$ cat src/rtl/wb_pkg.sv
// Shared types for the writeback-port arbiter: default widths, FSM encoding
// and the pending-queue entry payload.
package wb_pkg;

  localparam int unsigned DW_DEFAULT = 32;
  localparam int unsigned AW_DEFAULT = 5;

  typedef enum logic [1:0] {
    ST_IDLE  = 2'd0,
    ST_PEND  = 2'd1,
    ST_STALL = 2'd2
  } wb_state_e;

  typedef struct packed {
    logic                  valid;
    logic [AW_DEFAULT-1:0] dst;
    logic [DW_DEFAULT-1:0] data;
  } wb_entry_t;

endpackage

$ cat src/rtl/wb_pend_queue.sv
// Ordered compacting queue of long-latency results: push at tail, pop head,
// and squash every entry matching an address, all in one cycle.
module wb_pend_queue
  import wb_pkg::*;
#(
  parameter int unsigned DEPTH = 2,
  localparam int unsigned CW = $clog2(DEPTH + 1)
) (
  input  logic                  clk,
  input  logic                  rst,
  input  logic                  push,
  input  wb_entry_t             push_ent,
  input  logic                  pop,
  input  logic                  squash,
  input  logic [AW_DEFAULT-1:0] squash_dst,
  output wb_entry_t             head,
  output logic [CW-1:0]         count,
  output logic [CW-1:0]         count_nxt_c
);

  wb_entry_t   q     [DEPTH];
  wb_entry_t   q_nxt [DEPTH];
  logic        keep;
  int unsigned rank;

  // Survivors are packed toward slot 0 in their original order; push lands behind them.
  always_comb begin
    keep = 1'b0;
    rank = 0;
    for (int unsigned j = 0; j < DEPTH; j++) q_nxt[j] = '0;
    for (int unsigned i = 0; i < DEPTH; i++) begin
      keep = q[i].valid && !(pop && i == 0) && !(squash && q[i].dst == squash_dst);
      if (keep) begin
        for (int unsigned j = 0; j < DEPTH; j++) begin
          if (rank == j) q_nxt[j] = q[i];
        end
        rank = rank + 1;
      end
    end
    if (push && rank < DEPTH) begin
      for (int unsigned j = 0; j < DEPTH; j++) begin
        if (rank == j) q_nxt[j] = push_ent;
      end
      rank = rank + 1;
    end
    count_nxt_c = CW'(rank);
  end

  always_ff @(posedge clk) begin
    if (rst) begin
      for (int unsigned i = 0; i < DEPTH; i++) q[i] <= '0;
      count <= '0;
    end else begin
      for (int unsigned i = 0; i < DEPTH; i++) q[i] <= q_nxt[i];
      count <= count_nxt_c;
    end
  end

  assign head = q[0];

endmodule

$ cat src/rtl/wb_port_arbiter.sv
// Writeback register-file port arbiter: pipeline writes win, long-latency
// results bypass or queue, with squash and starvation-driven stall requests.
module wb_port_arbiter
  import wb_pkg::*;
#(
  parameter int unsigned DW           = DW_DEFAULT,
  parameter int unsigned AW           = AW_DEFAULT,
  parameter int unsigned DEPTH        = 2,
  parameter int unsigned STARVE_LIMIT = 4
) (
  input  logic                         clk,
  input  logic                         rst,
  input  logic                         wb_regwrite,
  input  logic                         wb_memtoreg,
  input  logic [DW-1:0]                wb_readdata,
  input  logic [DW-1:0]                wb_aluresult,
  input  logic [AW-1:0]                wb_dst,
  input  logic                         lu_valid,
  output logic                         lu_ready,
  input  logic [AW-1:0]                lu_dst,
  input  logic [DW-1:0]                lu_data,
  output logic                         rf_we,
  output logic [AW-1:0]                rf_waddr,
  output logic [DW-1:0]                rf_wdata,
  output logic                         pipe_stall,
  output logic [$clog2(DEPTH+1)-1:0]   pend_cnt
);

  localparam int unsigned CW = $clog2(DEPTH + 1);
  localparam int unsigned SW = $clog2(STARVE_LIMIT + 1);

  wb_state_e     state, state_nxt;
  logic [SW-1:0] starve_cnt, starve_nxt;
  logic          pw, lacc, drain, bypass, enq;
  wb_entry_t     head, push_ent;
  logic [CW-1:0] cnt_nxt;

  assign pw       = wb_regwrite && (wb_dst != '0);
  assign lu_ready = (pend_cnt < CW'(DEPTH));
  assign lacc     = lu_valid && lu_ready;
  assign drain    = !pw && head.valid;
  assign bypass   = !pw && !head.valid && lacc && (lu_dst != '0);
  // A same-cycle pipeline write to the same register makes the result stale.
  assign enq      = lacc && (lu_dst != '0) && !bypass && !(pw && lu_dst == wb_dst);
  assign push_ent = '{valid: 1'b1, dst: AW_DEFAULT'(lu_dst), data: DW_DEFAULT'(lu_data)};

  wb_pend_queue #(.DEPTH(DEPTH)) u_queue (
    .clk         (clk),
    .rst         (rst),
    .push        (enq),
    .push_ent    (push_ent),
    .pop         (drain),
    .squash      (pw),
    .squash_dst  (AW_DEFAULT'(wb_dst)),
    .head        (head),
    .count       (pend_cnt),
    .count_nxt_c (cnt_nxt)
  );

  // Zero-latency write-port mux.
  always_comb begin
    rf_we    = 1'b0;
    rf_waddr = '0;
    rf_wdata = '0;
    if (!rst) begin
      if (pw) begin
        rf_we    = 1'b1;
        rf_waddr = wb_dst;
        rf_wdata = wb_memtoreg ? wb_readdata : wb_aluresult;
      end else if (head.valid) begin
        rf_we    = 1'b1;
        rf_waddr = AW'(head.dst);
        rf_wdata = DW'(head.data);
      end else if (bypass) begin
        rf_we    = 1'b1;
        rf_waddr = lu_dst;
        rf_wdata = lu_data;
      end
    end
  end

  always_ff @(posedge clk) begin
    if (rst) begin
      state      <= ST_IDLE;
      starve_cnt <= '0;
      pipe_stall <= 1'b0;
    end else begin
      state      <= state_nxt;
      starve_cnt <= starve_nxt;
      pipe_stall <= (state_nxt == ST_STALL);
    end
  end

  // Starvation tracking keyed off the post-update queue occupancy.
  always_comb begin
    state_nxt  = state;
    starve_nxt = starve_cnt;
    case (state)
      ST_IDLE: begin
        if (cnt_nxt != '0) begin
          state_nxt  = ST_PEND;
          starve_nxt = '0;
        end
      end
      ST_PEND: begin
        if (cnt_nxt == '0) begin
          state_nxt  = ST_IDLE;
          starve_nxt = '0;
        end else if (drain) begin
          starve_nxt = '0;
        end else if (pw) begin
          starve_nxt = starve_cnt + SW'(1);
          if (starve_nxt >= SW'(STARVE_LIMIT)) state_nxt = ST_STALL;
        end
      end
      ST_STALL: begin
        if (cnt_nxt == '0) begin
          state_nxt  = ST_IDLE;
          starve_nxt = '0;
        end else if (drain) begin
          state_nxt  = ST_PEND;
          starve_nxt = '0;
        end
      end
      default: begin
        state_nxt  = ST_IDLE;
        starve_nxt = '0;
      end
    endcase
  end

endmodule

$ cat config.mk
export PLATFORM = asap7
export DESIGN_NAME = wb_port_arbiter
export DESIGN_NICKNAME = d
export VERILOG_FILES = /design/src/rtl/wb_pkg.sv /design/src/rtl/wb_pend_queue.sv /design/src/rtl/wb_port_arbiter.sv
export SDC_FILE = /design/constraint.sdc
export NUM_CORES = 1
export LEC_CHECK = 0
export ABC_AREA = 1
export BUFFER_PORTS_ARGS = -buffer_cell BUFx3_ASAP7_75t_R
export CAP_MARGIN = 40
export CORE_ASPECT_RATIO = 1.4
export CORE_MARGIN = 1
export CORE_UTILIZATION = 51
export CORNER = WC
export CTS_BUF_LIST = BUFx4_ASAP7_75t_R BUFx8_ASAP7_75t_R
export DETAILED_ROUTE_END_ITERATION = 6
export PLACE_DENSITY = 0.87
export SYNTH_ARGS = -nofsm -noshare
export SYNTH_HDL_FRONTEND = slang
export SYNTH_SLANG_ARGS = --single-unit
$ cat constraint.sdc
# times in ps, capacitances in fF
create_clock -name clk -period 410 [get_ports clk]
set_input_delay 61.5 -clock clk [delete_from_list [all_inputs] [get_ports clk]]
set_output_delay 61.5 -clock clk [all_outputs]
set_load 3 [all_outputs]
Word-level counts from Yosys, hierarchy flattened
Memories as Yosys holds them, arrays and structs flattened.
Index checks and enable logic that the tools add are counted.
{ "totals": {"input_bits": 111, "word_cells": 98, "ramBits": 76, "ff_bits": 8, "mem_count": 1} }
{ "memory_table": {"columns": ["name", "depth", "width", "read_ports", "rd_ports_with_merged_regs", "wr", "line_no", "source"], "rows": [
  ["u_queue.q", 2, 38, 2, 0, 2, "wb_pend_queue.sv:21", "wb_entry_t q [DEPTH];"]
]} }
{ "op_classes": {"mux": 43, "n_reduce_logical": 31, "bitwise": 2, "addsub": 3, "eq_ne": 11, "n_lt_le_gt_ge": 3} }
{ "ops": {"columns": ["op", "count"], "rows": [
  ["2-to-1 mux 38 bit", 7],
  ["2-to-1 mux 32 bit", 6],
  ["2-to-1 mux 76 bit", 2],
  ["== test 32 x 1 -> 1 bit, second input constant", 2],
  ["zero test 32 bit", 2],
  ["adder 32 x 1 -> 32 bit, second input constant", 1],
  ["less-than comparator 32 x 2 -> 1 bit, second input constant", 1],
  ["2-to-1 mux 5 bit", 4],
  ["2-to-1 mux 3 bit", 6],
  ["logical AND 1 bit", 16],
  ["2-to-1 mux 2 bit", 8],
  ["== test 5 bit", 3],
  ["nonzero test 5 bit", 2],
  ["case mux 3 bit (3 select lines)", 1],
  ["2-to-1 mux 1 bit", 8],
  ["zero test 1 bit", 7],
  ["case mux 2 bit (3 select lines)", 1],
  ["== test 2 bit, second input constant", 2],
  ["zero test 2 bit", 2],
  ["inequality test 4 bit, second input constant", 1],
  ["adder 3 x 1 -> 3 bit, second input constant", 1],
  ["greater-or-equal comparator 3 bit, second input constant", 1],
  ["inequality test 3 bit, second input constant", 1],
  ["AND reduction 3 bit", 1],
  ["other kinds (6)", 7]
]} }

Longest topological paths before layout
Gate-level depths: netlist (run 1).
{ "depth": {"depth_word": 17, "mapped_depth": 13, "ltp_nobuf": 11} }

By module
Synthesis (run 1) repeated with hierarchy kept, for this count alone.
{ "unflattened": {"hier_cells": 861, "area_unflattened_um2": 102.541} }
{ "modules_own_cells": {"columns": ["module", "cells_each", "area_per_inst_um2", "n_inst"], "rows": [
  ["wb_pend_queue", 583, 70.305, 1],
  ["wb_port_arbiter", 278, 32.236, 1]
]} }

Worst setup path after synthesis (run 1)
OpenSTA, ideal clock, no wires.
{ "synth_path": {"path_type": "input to output", "from": "input wb_dst[2]", "to": "output rf_wdata[11]", "t_arrival_ps": 401.3, "cell_stages": 9, "n_path_buf": 4, "required_ps": 348.5, "slack_ps": -52.8, "path_cell_list": "BUFx4f NOR3x1 AOI21x1 BUFx3 NOR2x1 BUFx2 BUFx2 AO21x1 OA21x2"} }
{ "synth_via": {"elab_chain_len": 10} }
{ "synth_rtl": {"columns": ["item", "line_no", "source"], "rows": [
  ["start: declaration", "wb_port_arbiter.sv:17", "input logic [AW-1:0] wb_dst,"],
  ["nonzero test 5 bit *", "wb_port_arbiter.sv:38", "assign pw = wb_regwrite && (wb_dst != '0);"],
  ["logical AND 1 bit *", "wb_port_arbiter.sv:38", null],
  ["zero test 1 bit", "wb_port_arbiter.sv:42", "assign bypass = !pw && !head.valid && lacc && (lu_dst != '0);"],
  ["logical AND 1 bit (3 in series)", "wb_port_arbiter.sv:42", null],
  ["2-to-1 mux 32 bit", "wb_port_arbiter.sv:74", "end else if (bypass) begin"],
  ["2-to-1 mux 32 bit", "wb_port_arbiter.sv:70", "end else if (head.valid) begin"],
  ["2-to-1 mux 32 bit *", "wb_port_arbiter.sv:66", "if (pw) begin"],
  ["2-to-1 mux 32 bit *", "wb_port_arbiter.sv:65", "if (!rst) begin"],
  ["end: declaration", "wb_port_arbiter.sv:24", "output logic [DW-1:0] rf_wdata,"]
]} }
Every way passes the cells marked *; elsewhere a longest branch is shown, timed or not.

==> metrics.md, run 1 <==
| Metric | Value |
|---|---|
| Arr. time, crit path | 424 ps |
| Worst r2r path cells | 9 |
| Number of instances in the synthesized netlist | 691 |
| H-tree Lvls | 3 |
| Root buffer selected by CTS | BUFx4_ASAP7_75t_R |
| Endpoint of the worst register-to-register path | u_queue.q[0][29] |
| Maximum buffer depth of the clock tree | 2 |
| Flip-flop and latch count after synthesis | 82 |
| Syn_area_per_cell | 0.116 µm² |
| Violated checks | setup timing |
| Largest driver fanout on the critical path | 7 |
| Worst Hold Path Cells | 3 |
| M4 Routed Length | 246 µm |
| DP Worst Slack | -59.9 ps |
| Maximum number of pins on one net before global-route repair | 39 |
| Fin. max-slew vios | 0 |
| Worst path max stage delay | 95 ps |
| Sort of element at the end of the critical path | output port |
| Number of CTS-inserted buffers | 9 |
| Via-to-Cell Ratio | 7.14 |
| DP Cell Count | 948 |
| Overall track demand over capacity in global routing | 0.119 |
| Die Wd | 12.6 µm |
| HPWL after detailed placement | 1450 µm |
| Top-area cell type share of the netlist area | 0.298 |
| Path category of the worst min-delay check | in2reg |
| Final standard cell area without fillers | 108 µm² |
| Data required, critical path | 349 ps |
| Total of fill cells in the finished design | 712 |
| Area added between synthesis and finish | 35.1% |
| Via count of the first global-routing pass | 6,772 |
| Number of nets in the layout | 1,005 |
| Placed instance area | 98.4 µm² |
| Register-to-register setup slack | -41 ps |
| Hold violation total from the final report | 0 |
| Detail Route M3 WL | 1150 µm |
| Number of routed nets with antenna violations | 0 |
| Total number of vias | 7,195 |
| Cell seen most often among critical-path stages | BUFx6f_ASAP7_75t_R |
| Reg2Reg Launch Point | u_queue.q[0][71] |
| Post-synth design cell area | 80.3 µm² |
| Boundary Pins | 153 |
| Worst IR drop on VDD | 0.00264 V |
| Number of distinct library cells after synthesis | 26 |
| Outcome | complete, but fails checks |
| Starting utilization of the core area | 0.523 |
| Slew of the pin with the lowest slew margin | 110 ps |
| Diode count | 0 |
| Smallest setup slack after layout | -75.1 ps |
| Port buffer count | 152 |
| DRC violation count after routing | 0 |
| Capture endpoint of the worst hold path | pipe_stall |
| Syn. warnings | 1 |
| Leakage power figure | 1660 nW |
| Share of the yosys chip area belonging to registers | 0.298 |
| Violation count after the first detailed-routing iteration | 181 |
| Final estimated routing congestion in global placement | 0.556 |
| Number of search-and-repair iterations in the first detailed-routing pass | 3 |
| Timing-limited maximum frequency | 2.06 GHz |
| Vertical die dimension | 16.8 µm |
| Setup crit start kind | flop |
| Final cycle utilization of the critical path | 1.18 |
| Number of buffer and inverter instances along the worst setup path | 3 |
| Setup-violating endpoint count in the final report | 118 |
| Cell-by-cell trace of the critical path | BUFx3, NOR2x2, BUFx6f, AO21x1, OA21x2, BUFx6f |
| Cell Rows | 54 |
| Source of the worst hold timing path | rst |
| Routed M2 length | 669 µm |
| Sink count of the clock tree | 82 |
| Total grt overflow | 0 |
| CP max stage cell | DFFHQNx1_ASAP7_75t_R |
| Clock latency at the later pin of the worst-skew pair | 96 ps |
| Drt wl/cell | 2.18 µm |
| Global-route wire length before repair | 3290 µm |
| Clock transition at the registers of the reported paths | 43 ps |
| Cell accounting for the most synthesized area | DFFHQNx1_ASAP7_75t_R |
| Power density cells | 4230 nW/µm² |
| Critical setup path kind | reg2out |
| Top cells by area, synth | DFFHQNx1_ASAP7_75t_R, OA21x2_ASAP7_75t_R, AND3x1_ASAP7_75t_R |
| Die ar. | 212 µm² |
| Post-Layout Cell Count | 1,007 |
| Top delay family on crit path | buffers and inverters |
| Setup repair after global routing missed its margin | yes |
| Core footprint | 154 µm² |
| Maximum Capacitance Violations | 0 |
| Total nets after synthesis | 802 |
| Ratio of cells with drive above 1 in the final layout | 0.580 |
| Period minus WS final | 485 ps |
| Fin Clk Skew | 7.88 ps |
| Final WL | 2200 µm |
| Max-Slew Margin vs Limit | 0.655 |
| CTS tree | built |
==> cells in the mapped netlist <==
cell type	instances
AND2x2_ASAP7_75t_R	40
AND3x1_ASAP7_75t_R	76
AO21x1_ASAP7_75t_R	33
AO22x1_ASAP7_75t_R	42
AO32x1_ASAP7_75t_R	37
AOI21x1_ASAP7_75t_R	10
BUFx2_ASAP7_75t_R	55
BUFx3_ASAP7_75t_R	3
BUFx4f_ASAP7_75t_R	4
BUFx6f_ASAP7_75t_R	4
DFFHQNx1_ASAP7_75t_R	82
INVx1_ASAP7_75t_R	92
INVx2_ASAP7_75t_R	1
NAND2x1_ASAP7_75t_R	8
NAND2x2_ASAP7_75t_R	1
NAND3x1_ASAP7_75t_R	5
NOR2x1_ASAP7_75t_R	19
NOR2x2_ASAP7_75t_R	3
NOR3x1_ASAP7_75t_R	3
OA211x2_ASAP7_75t_R	32
OA21x2_ASAP7_75t_R	77
OAI21x1_ASAP7_75t_R	13
OR2x2_ASAP7_75t_R	33
OR3x1_ASAP7_75t_R	2
XNOR2x2_ASAP7_75t_R	3
XOR2x2_ASAP7_75t_R	13
==> power by group <==
| group | internal, mW | total [mW] | switching [mW] |
|---|---|---|---|
| Clock | 0.0390 | 0.112 | 0.0727 |
| Sequential | 0.192 | 0.194 | 0.00194 |
| Combinational | 0.0853 | 0.154 | 0.0668 |
| Total | 0.316 | 0.459 | 0.141 |
==> cell type report <==
cell class,instances,area [µm²],share of cell area
Clock inverter,7,0.656,0.00605
Timing Repair Buffer,257,27.6,0.254
Inverter,93,4.20,0.0387
Sequential cell,82,23.9,0.220
Clock buffer,9,0.919,0.00847
Multi-Input combinational cell,451,48.0,0.443
Tap cell,108,3.15,0.0290
==> through the flow <==
stage / total power, mW / setup TNS, ps / util / hold WS, ps
finish: 0.459 / -5296 / 0.706 / 8.42
floorplan: 0.291 / -107 / - / 93.5
detailed placement: 0.335 / -6088 / 0.641 / 93.5
global placement: 0.334 / -5580 / 0.641 / 93.4
CTS: 0.448 / -4128 / 0.685 / 7.47
global route: 0.470 / -6365 / 0.706 / 5.89
==> worst reg2reg max path, stage by stage, from the launching register on <==
cell                  delay, ps
DFFHQNx1_ASAP7_75t_R         90
XNOR2x2_ASAP7_75t_R          64
NOR2x1_ASAP7_75t_R           25
NAND2x1_ASAP7_75t_R          21
OAI21x1_ASAP7_75t_R          48
BUFx6f_ASAP7_75t_R           43
NOR2x2_ASAP7_75t_R           35
BUFx6f_ASAP7_75t_R           44
AO22x1_ASAP7_75t_R           40
OA21x2_ASAP7_75t_R           36
==> registers in the layout, indices dropped and copies added (netlist names) <==
register and cells:
u_queue.q 75, state 1, u_queue.count 2, pipe_stall 1
starve_cnt 3
==> placed cells by master (no fill, tap or decap), drive strengths merged <==
cell | netlist | routed
AND2 | 40 | 40
AND3 | 76 | 76
AO21 | 33 | 33
AO22 | 42 | 42
AO32 | 37 | 37
AOI21 | 10 | 10
BUF | 66 | 266
DFFHQN | 82 | 82
INV | 93 | 100
NAND2 | 9 | 10
NAND3 | 5 | 5
NOR2 | 22 | 22
NOR3 | 3 | 3
OA21 | 77 | 77
OA211 | 32 | 32
OAI21 | 13 | 13
OR2 | 33 | 33
OR3 | 2 | 2
XNOR2 | 3 | 3
XOR2 | 13 | 13
==> per-layer routing <==
metal / GRT usage / part of all wire / up-vias
M1: - / - / 2802
M2: 0.243 / 0.30 / 3745
M3: 0.259 / 0.52 / 525
M4: 0.0275 / 0.11 / 123
M5: 0.0482 / 0.060 / 0
M6: 0 / 0 / 0
M7: 0 / 0 / -
==> what timing repair did <==
action                                  in CTS  in global routing
hold buffers                                 1                  0
gates cloned                                13                  6
resized for setup                           79                 59
setup buffers                               16                  8
pin swaps                                   77                 63
endpoints found under the setup margin     102                119
hold endpoints to repair                     5                  0
==> cell families (layout without fill, tap and decap cells) <==
kind of cell              count (synthesis)  count (layout)  synth area share
and+or+nand+nor                         190             191             0.217
buffers and inverters                   159             366             0.117
AOI/OAI and AO/OA                       244             244             0.336
DFF                                      82              82             0.298
xor gates and xnor gates                 16              16            0.0320
==> worst max path at each step <==
stage                                start             to  cells after the start
final                     u_queue.q[0][37]    rf_wdata[0]                      6
after floorplan                  wb_dst[3]  starve_cnt[0]                     12
after detailed placement         wb_dst[1]    rf_wdata[8]                      9
after CTS                 u_queue.q[0][37]   rf_wdata[10]                      6
after global routing      u_queue.q[0][37]    rf_waddr[0]                      7
after global placement           wb_dst[1]    rf_wdata[0]                      9
No activity file was read; power rests on OpenSTA's default activity.
==> run 2: changes to the inputs <==
clock period = 420 ps   (was 410 ps; I/O delays follow)
==> run 2 against run 1 <==
  * The flow still finishes with violations (setup timing)
  * Worst setup slack improved by 19 ps
  * Sequential power decreased by 2%
  * Cell count rose by 0.30%
  * Critical endpoint unchanged
  * Power fell by 0.74%
  * Core utilization rose by 0.65 points
==> metrics.md, run 2 (synthesis results as in run 1) <==
| Metric | Value |
|---|---|
| Worst path max stage delay | 93 ps (was 95 ps) |
| CTS tree | built (unchanged) |
| Violation count after the first detailed-routing iteration | 203 (was 181) |
| Number of nets in the layout | 1,009 (was 1,005) |
| Data required, critical path | 357 ps (was 349 ps) |
| Ratio of cells with drive above 1 in the final layout | 0.545 (was 0.580) |
| Top delay family on crit path | buffers and inverters (unchanged) |
| Core utilization of the finished layout | 0.713 (was 0.706) |
| Setup crit start kind | flop (unchanged) |
| Max-Slew Margin vs Limit | 0.682 (was 0.655) |
| Cell seen most often among critical-path stages | BUFx6f_ASAP7_75t_R (unchanged) |
| Violated checks | setup timing (unchanged) |
| Global-route wire length before repair | 3410 µm (was 3290 µm) |
| Die ar. | 212 µm² (unchanged) |
| Placed instance area | 97.9 µm² (was 98.4 µm²) |
| HPWL after detailed placement | 1450 µm (about the same) |
| Fin Clk Skew | 7.36 ps (was 7.88 ps) |
| Detail Route M3 WL | 1200 µm (was 1150 µm) |
| CP max stage cell | DFFHQNx1_ASAP7_75t_R (unchanged) |
| Post-Layout Cell Count | 1,010 (was 1,007) |
| Maximum buffer depth of the clock tree | 2 (unchanged) |
| Routed M2 length | 709 µm (was 669 µm) |
| Number of buffer and inverter instances along the worst setup path | 4 (was 3) |
| Final WL | 2320 µm (was 2200 µm) |
| Cell-by-cell trace of the critical path | BUFx3, INVx3, NOR2x2, BUFx6f, AND3x1, OA21x2, BUFx6f (was BUFx3, NOR2x2, BUFx6f, AO21x1, OA21x2, BUFx6f) |
| Total of fill cells in the finished design | 710 (was 712) |
| DRC violation count after routing | 0 (unchanged) |
| Starting utilization of the core area | 0.523 (unchanged) |
| M4 Routed Length | 273 µm (was 246 µm) |
| Number of search-and-repair iterations in the first detailed-routing pass | 4 (was 3) |
| Number of flip-flops under the largest register name | 75 (unchanged) |
| Fin. max-slew vios | 0 (unchanged) |
| Area added between synthesis and finish | 36.3% (was 35.1%) |
| Via-to-Cell Ratio | 7.36 (was 7.14) |
| Die Wd | 12.6 µm (unchanged) |
| H-tree Lvls | 3 (unchanged) |
| Power density cells | 4160 nW/µm² (was 4230 nW/µm²) |
| Sink count of the clock tree | 82 (unchanged) |
| Maximum number of pins on one net before global-route repair | 39 (unchanged) |
| Overall track demand over capacity in global routing | 0.125 (was 0.119) |
| Most frequent cells in the layout | BUFx3_ASAP7_75t_R, INVx1_ASAP7_75t_R, BUFx6f_ASAP7_75t_R, DFFHQNx1_ASAP7_75t_R, OA21x2_ASAP7_75t_R (was BUFx3_ASAP7_75t_R, INVx1_ASAP7_75t_R, BUFx6f_ASAP7_75t_R) |
| Final standard cell area without fillers | 109 µm² (was 108 µm²) |
| Arr. time, crit path | 413 ps (was 424 ps) |
| Timing-limited maximum frequency | 2.10 GHz |
| Hold violation total from the final report | 0 (unchanged) |
| Regs by FF count | u_queue.q (75), starve_cnt (3), u_queue.count (2) (unchanged) |
| Number of routed nets with antenna violations | 0 (unchanged) |
| Critical setup path kind | reg2out (unchanged) |
| Maximum Capacitance Violations | 0 (unchanged) |
| Root buffer selected by CTS | BUFx4_ASAP7_75t_R (unchanged) |
| Drt wl/cell | 2.30 µm (was 2.18 µm) |
| Vertical die dimension | 16.8 µm (unchanged) |
| Path category of the worst min-delay check | in2reg (unchanged) |
| Final estimated routing congestion in global placement | 0.560 (was 0.556) |
| Total grt overflow | 0 (unchanged) |
| Final cycle utilization of the critical path | 1.13 |
| Smallest setup slack after layout | -55.9 ps (was -75.1 ps) |
| Diode count | 0 (unchanged) |
| Via count of the first global-routing pass | 6,857 (was 6,772) |
| Most common library cell in the layout ignoring fill and taps | BUFx3_ASAP7_75t_R (unchanged) |
| Worst IR drop on VDD | 0.00258 V (was 0.00264 V) |
| Number of CTS-inserted buffers | 9 (unchanged) |
| Core footprint | 154 µm² (unchanged) |
| Largest driver fanout on the critical path | 9 (was 7) |
| Setup-violating endpoint count in the final report | 119 (was 118) |
| Total number of vias | 7,429 (was 7,195) |
| Port buffer count | 152 (unchanged) |
| Setup repair after global routing missed its margin | yes (unchanged) |
| Leakage power figure | 1670 nW (was 1660 nW) |
| Clock latency at the later pin of the worst-skew pair | 94 ps (was 96 ps) |
| Boundary Pins | 153 (unchanged) |
| Cell Rows | 54 (unchanged) |
| Most flop-heavy register | u_queue.q (unchanged) |
| DP Cell Count | 940 (was 948) |
| Clock transition at the registers of the reported paths | 36 ps (was 43 ps) |
| Period minus WS final | 476 ps |
| Slew of the pin with the lowest slew margin | 102 ps (was 110 ps) |
| Outcome | complete, but fails checks (unchanged) |
| Sort of element at the end of the critical path | output port (unchanged) |
-- run 2: changes by cell type in the layout (fill, tap and decap cells not counted), moves of 2 or more --
cell                 delta
BUFx6f_ASAP7_75t_R      -5
AO22x2_ASAP7_75t_R     -30
BUFx4_ASAP7_75t_R       +3
BUFx2_ASAP7_75t_R      -11
BUFx4f_ASAP7_75t_R      -2
BUFx3_ASAP7_75t_R      +13
BUFx8_ASAP7_75t_R       +2
AO22x1_ASAP7_75t_R     +30
INVx6_ASAP7_75t_R       -3
BUFx12f_ASAP7_75t_R     +7
-- run 2: layout make-up --
class                           count  area (µm²)  area share
Clock inverter                      2       0.146     0.00133
Timing Repair Buffer              261        29.1       0.266
Multi-Input combinational cell    451        47.5       0.434
Tap cell                          108        3.15      0.0288
Sequential cell                    82        23.9       0.218
Inverter                           93        4.18      0.0382
Clock buffer                       13        1.47      0.0135
-- run 2: stage by stage --
| stage | TNS, ps | worst slack, ps | power [mW] | hold WS [ps] |
|---|---|---|---|---|
| after floorplan | -5.58 | -2.79 | 0.283 | 95.0 |
| after global placement | -4367 | -47.1 | 0.325 | 93.4 |
| after detailed placement | -4751 | -51.1 | 0.326 | 93.7 |
| after CTS | -2464 | -52.7 | 0.444 | 11.2 |
| after global routing | -4901 | -72.5 | 0.466 | 7.74 |
| final | -3642 | -55.9 | 0.456 | 12.5 |
-- run 2: worst register-to-register path, stage by stage (launching register included) --
cell,delay [ps]
DFFHQNx1_ASAP7_75t_R,96
XOR2x2_ASAP7_75t_R,63
NAND3x1_ASAP7_75t_R,22
BUFx3_ASAP7_75t_R,34
OAI21x1_ASAP7_75t_R,48
NOR2x2_ASAP7_75t_R,41
BUFx6f_ASAP7_75t_R,40
BUFx6f_ASAP7_75t_R,30
AO32x1_ASAP7_75t_R,46
AND2x2_ASAP7_75t_R,30
-- run 2: what timing repair did --
action                                  4_1_cts  5_1_grt
hold buffers                                  1        0
endpoints found under the setup margin       77      119
gates resized for setup                      66       55
cloned                                       16        8
pin swaps                                    57       35
setup buffers                                17       17
endpoints found under the hold margin         5        0
-- run 2: path summary, 6_finish.rpt --
check | start | to | slack, ps | depth (start not counted)
worst max-delay path | u_queue.q[0][37] | rf_wdata[0] | -56 | 7
worst min-delay path | rst | starve_cnt[1] | 12 | 3
worst max register to register | u_queue.q[0][35] | u_queue.q[0][74] | -34 | 9
worst min register to register | starve_cnt[2] | starve_cnt[2] | 107 | 3
-- run 2: routing by layer --
layer | global-route usage | vias up | part of all wire
M6 | 0 | 0 | 0
M5 | 0.0511 | 0 | 0.059
M4 | 0.0295 | 125 | 0.12
M1 | - | 2809 | -
M3 | 0.269 | 627 | 0.52
M7 | 0 | - | 0
M2 | 0.257 | 3868 | 0.31
-- run 2: where the power goes --
| group | internal (mW) | switching (mW) |
|---|---|---|
| Sequential | 0.188 | 0.00191 |
| Combinational | 0.0865 | 0.0665 |
| Clock | 0.0508 | 0.0607 |
==> run 3: changes to the inputs <==
CORE_UTILIZATION = 63   (was 51)
PLACE_DENSITY = 0.95   (was 0.87)
SYNTH_HIERARCHICAL = 1   (was unset)
SYNTH_MINIMUM_KEEP_SIZE = 0   (was unset)
clock period = 616 ps   (was 420 ps; I/O delays follow)
==> run 3 against run 2 <==
  * The flow now finishes without violations
  * Via count is 1.1% lower
  * Critical path depth is 1 higher
  * Hold slack gained 36 ps
  * Synthesized cell count up 25%
  * Register-to-register slack improved by 76 ps
  * Largest power group unchanged
  * Highest routed layer unchanged
  * Clock skew rose by 0.75 ps
  * Flip-flop and latch count grew 1
  * Wire length fell by 12%
==> metrics.md, run 3 <==
| Metric | Value |
|---|---|
| Outcome | finished clean (was complete, but fails checks) |
| Maximum number of pins on one net before global-route repair | 75 (was 39) |
| Adder-Cell Fraction of Synth Area | 0 (unchanged) |
| Flip-flop and latch count after synthesis | 83 (was 82) |
| Worst Hold Path Cells | 4 (was 3) |
| Aggregate negative setup slack | 0 ps (was -3642 ps) |
| Number of flip-flops under the largest register name | 76 (was 75) |
| Regs by FF count | u_queue/q (76), starve_cnt (3) (was u_queue.q (75), starve_cnt (3), u_queue.count (2)) |
| Starting utilization of the core area | 0.643 (was 0.523) |
| Die ar. | 219 µm² (was 212 µm²) |
| Sort of element at the end of the critical path | output port (unchanged) |
| CP max stage cell | DFFHQNx1_ASAP7_75t_R (unchanged) |
| Clock latency at the later pin of the worst-skew pair | 96 ps (was 94 ps) |
| Worst path max stage delay | 88 ps (was 93 ps) |
| Most instantiated library cell after synthesis | AOI21x1_ASAP7_75t_R (was INVx1_ASAP7_75t_R) |
| List of most frequent post-synthesis cells | AOI21x1_ASAP7_75t_R, INVx1_ASAP7_75t_R, NAND2x1_ASAP7_75t_R (was INVx1_ASAP7_75t_R, DFFHQNx1_ASAP7_75t_R, OA21x2_ASAP7_75t_R) |
| Source of the worst hold timing path | lu_data[23] (was rst) |
| Final standard cell area without fillers | 113 µm² (was 109 µm²) |
| Proportion of power drawn by flip-flops and latches | 0.433 (was 0.416) |
| Top delay family on crit path | buffers and inverters (unchanged) |
| Final estimated routing congestion in global placement | 0.541 (was 0.560) |
| Root buffer selected by CTS | BUFx4_ASAP7_75t_R (unchanged) |
| Global-route wire length before repair | 3340 µm (was 3410 µm) |
| Largest driver fanout on the critical path | 38 (was 9) |
| M4 Routed Length | 155 µm (was 273 µm) |
| Die Wd | 12.8 µm (was 12.6 µm) |
| Top-area cell type share of the netlist area | 0.236 (was 0.298) |
| Number of instances in the synthesized netlist | 861 (was 691) |
| Path category of the worst min-delay check | in2reg (unchanged) |
| Slew of the pin with the lowest slew margin | 296 ps (was 102 ps) |
| Number of distinct library cells after synthesis | 30 (was 26) |
| Share of power burned in combinational logic | 0.324 (was 0.339) |
| Fin Clk Skew | 8.11 ps (was 7.36 ps) |
| FF/Latch Area | 24.2 µm² (was 23.9 µm²) |
| Power consumption | 0.305 mW (was 0.456 mW) |
| Share of the yosys chip area belonging to registers | 0.236 (was 0.298) |
| Vertical die dimension | 17.1 µm (was 16.8 µm) |
| DP Worst Slack | -0.877 ps (was -51.1 ps) |
| Total of fill cells in the finished design | 798 (was 710) |
| Via count of the first global-routing pass | 7,329 (was 6,857) |
| Setup repair after global routing missed its margin | no (was yes) |
| Final WL | 2050 µm (was 2320 µm) |
| Port buffer count | 152 (unchanged) |
| Drt wl/cell | 1.92 µm (was 2.30 µm) |
| Top cells by area, synth | DFFHQNx1_ASAP7_75t_R, AOI21x1_ASAP7_75t_R, NAND2x1_ASAP7_75t_R (was DFFHQNx1_ASAP7_75t_R, OA21x2_ASAP7_75t_R, AND3x1_ASAP7_75t_R) |
| Boundary Pins | 153 (unchanged) |
| Register-to-register setup slack | 42 ps (was -34 ps) |
| Core footprint | 160 µm² (was 154 µm²) |
| DRC violation count after routing | 0 (unchanged) |
| Prevailing post-synth register cell | DFFHQNx1_ASAP7_75t_R (unchanged) |
| Total number of vias | 7,350 (was 7,429) |
| Routed M2 length | 689 µm (was 709 µm) |
| Reg2Reg Launch Point | u_queue/q[0][37] (was u_queue.q[0][35]) |
| Post CTS Setup Buffer Count | 0 (was 17) |
| Timing-limited maximum frequency | 1.71 GHz |
| Most flop-heavy register | u_queue/q (was u_queue.q) |
| Smallest setup slack after layout | 30.4 ps (was -55.9 ps) |
| Ratio of cells with drive above 1 in the final layout | 0.327 (was 0.545) |
| Number of CTS-inserted buffers | 9 (unchanged) |
| Capture endpoint of the worst hold path | u_queue/q[0][61] (was starve_cnt[1]) |
| Number of buffer and inverter instances along the worst setup path | 4 (unchanged) |
| Multi-input gate area | 63.7 µm² (was 47.5 µm²) |
| Post-synth design cell area | 103 µm² (was 80.3 µm²) |
| Post-Layout Cell Count | 1,067 (was 1,010) |
| Max-Slew Margin vs Limit | 0.0737 (was 0.682) |
| Critical setup path kind | reg2out (unchanged) |
| Total nets after synthesis | 972 (was 802) |
| H-tree Lvls | 3 (unchanged) |
| Number of routed nets with antenna violations | 0 (unchanged) |
| Power density cells | 2690 nW/µm² (was 4160 nW/µm²) |
| Fraction of synthesized cell area in xor and xnor cells | 0.0377 (was 0.0320) |
| Period minus WS final | 586 ps |
| Area added between synthesis and finish | 10.6% (was 36.3%) |
| Worst r2r path cells | 16 (was 9) |
| Final cycle utilization of the critical path | 0.951 |
| Data required, critical path | 524 ps (was 357 ps) |
| Cell accounting for the most synthesized area | DFFHQNx1_ASAP7_75t_R (unchanged) |
| Violation count after the first detailed-routing iteration | 182 (was 203) |
| Maximum Capacitance Violations | 0 (unchanged) |
| Most common library cell in the layout ignoring fill and taps | AOI21x1_ASAP7_75t_R (was BUFx3_ASAP7_75t_R) |
| Compound-cell area share of the yosys netlist | 0.323 (was 0.336) |
| Overall track demand over capacity in global routing | 0.117 (was 0.125) |
| Clock power share | 0.243 (was 0.245) |
| Area fraction in and, or, nand and nor cells after synthesis | 0.258 (was 0.217) |
| Number of nets in the layout | 1,063 (was 1,009) |
| DP Cell Count | 1,051 (was 940) |
| Cell-by-cell trace of the critical path | INVx2, INVx3, AND2x2, OA21x2, BUFx5, NAND3x1, AOI21x1, BUFx3 (was BUFx3, INVx3, NOR2x2, BUFx6f, AND3x1, OA21x2, BUFx6f) |
| Worst IR drop on VDD | 0.00157 V (was 0.00258 V) |
| Number of search-and-repair iterations in the first detailed-routing pass | 3 (was 4) |
| Setup-violating endpoint count in the final report | 0 (was 119) |
| Total grt overflow | 0 (unchanged) |
| Most frequent cells in the layout | AOI21x1_ASAP7_75t_R, BUFx3_ASAP7_75t_R, INVx1_ASAP7_75t_R (was BUFx3_ASAP7_75t_R, INVx1_ASAP7_75t_R, BUFx6f_ASAP7_75t_R, DFFHQNx1_ASAP7_75t_R, OA21x2_ASAP7_75t_R) |
| Endpoint of the worst register-to-register path | starve_cnt[1] (was u_queue.q[0][74]) |
| Syn_area_per_cell | 0.119 µm² (was 0.116 µm²) |
| Core utilization of the finished layout | 0.711 (was 0.713) |
| Fin. max-slew vios | 0 (unchanged) |
| Maximum buffer depth of the clock tree | 2 (unchanged) |
| Hold violation total from the final report | 0 (unchanged) |
| Share of flip-flops with an asynchronous set or reset | 0 (unchanged) |
| Diode count | 0 (unchanged) |
| Sink count of the clock tree | 83 (was 82) |
| CTS tree | built (unchanged) |
| Syn. warnings | 33 (was 1) |
| Final hold slack | 48.5 ps (was 12.5 ps) |
| Cell Rows | 55 (was 54) |
| Detail Route M3 WL | 1100 µm (was 1200 µm) |
| Clock transition at the registers of the reported paths | 44 ps (was 36 ps) |
| Setup crit start kind | flop (unchanged) |
| Switching part of the total power | 0.340 (was 0.283) |
| Total internal power | 0.200 mW (was 0.325 mW) |
| Via-to-Cell Ratio | 6.89 (was 7.36) |
| P_sw | 0.104 mW (was 0.129 mW) |
| Arr. time, crit path | 493 ps (was 413 ps) |
| HPWL after detailed placement | 1460 µm (was 1450 µm) |
| Dominant combinational cell family by area after synthesis | compound AO/OA/AOI/OAI gates (unchanged) |
| Leakage power figure | 1340 nW (was 1670 nW) |
| Placed instance area | 112 µm² (was 97.9 µm²) |
| Hold-fix buffers at CTS | 0 (was 1) |
==> run 3: cell families after synthesis <==
kind of cell / Yosys count
buffers and inverters: 204
DFF: 83
other: 1
AOI/OAI and AO/OA: 283
and+or+nand+nor: 266
xor gates and xnor gates: 24
==> run 3: what timing repair did <==
item / CTS / global route
hold endpoints to repair: 0 / 0
endpoints found under the setup margin: 37 / 37
gates cloned: 0 / 0
resized for setup: 2 / 2
==> run 3: worst min-delay path: stages <==
cell                 delay [ps]
BUFx3_ASAP7_75t_R            23
AND2x2_ASAP7_75t_R           31
OAI21x1_ASAP7_75t_R          12
AOI21x1_ASAP7_75t_R          12
==> run 3: per-layer routing <==
layer	track usage	vias up	part of all wire
M7	0	-	0
M6	0	0	0
M5	0.0398	0	0.050
M4	0.0213	113	0.075
M3	0.260	412	0.54
M2	0.243	3895	0.34
M1	-	2930	-
==> run 3: power groups by stage <==
stage | sequential [mW] | clock, mW | combinational [mW]
after floorplan | 0.137 | 0 | 0.0766
after global placement | 0.138 | 0 | 0.0975
after detailed placement | 0.138 | 0 | 0.0986
after CTS | 0.132 | 0.0746 | 0.0988
after global routing | 0.132 | 0.0784 | 0.103
final | 0.132 | 0.0741 | 0.0990
==> run 3: worst max path at each step <==
| stage | startpoint | endpoint | slack [ps] | depth (start not counted) |
|---|---|---|---|---|
| finish | u_queue/count[1] | rf_wdata[25] | 30 | 8 |
| global placement | wb_dst[4] | starve_cnt[0] | 12 | 15 |
| global route | u_queue/q[0][37] | starve_cnt[0] | 10 | 16 |
| floorplan | wb_regwrite | starve_cnt[1] | -22 | 19 |
| CTS | u_queue/q[0][37] | rf_wdata[0] | 3 | 7 |
| detailed placement | wb_dst[4] | starve_cnt[0] | -0.9 | 15 |
==> run 3: area by class of cell <==
cell class              instances  share of cell area
clock buffers                  10             0.00964
clock inverters                 6             0.00424
inverters                     101              0.0409
multi-input cells             573               0.561
flip-flops and latches         83               0.213
well taps                     110              0.0283
tie cells                       1            0.000386
repair buffers                183               0.142
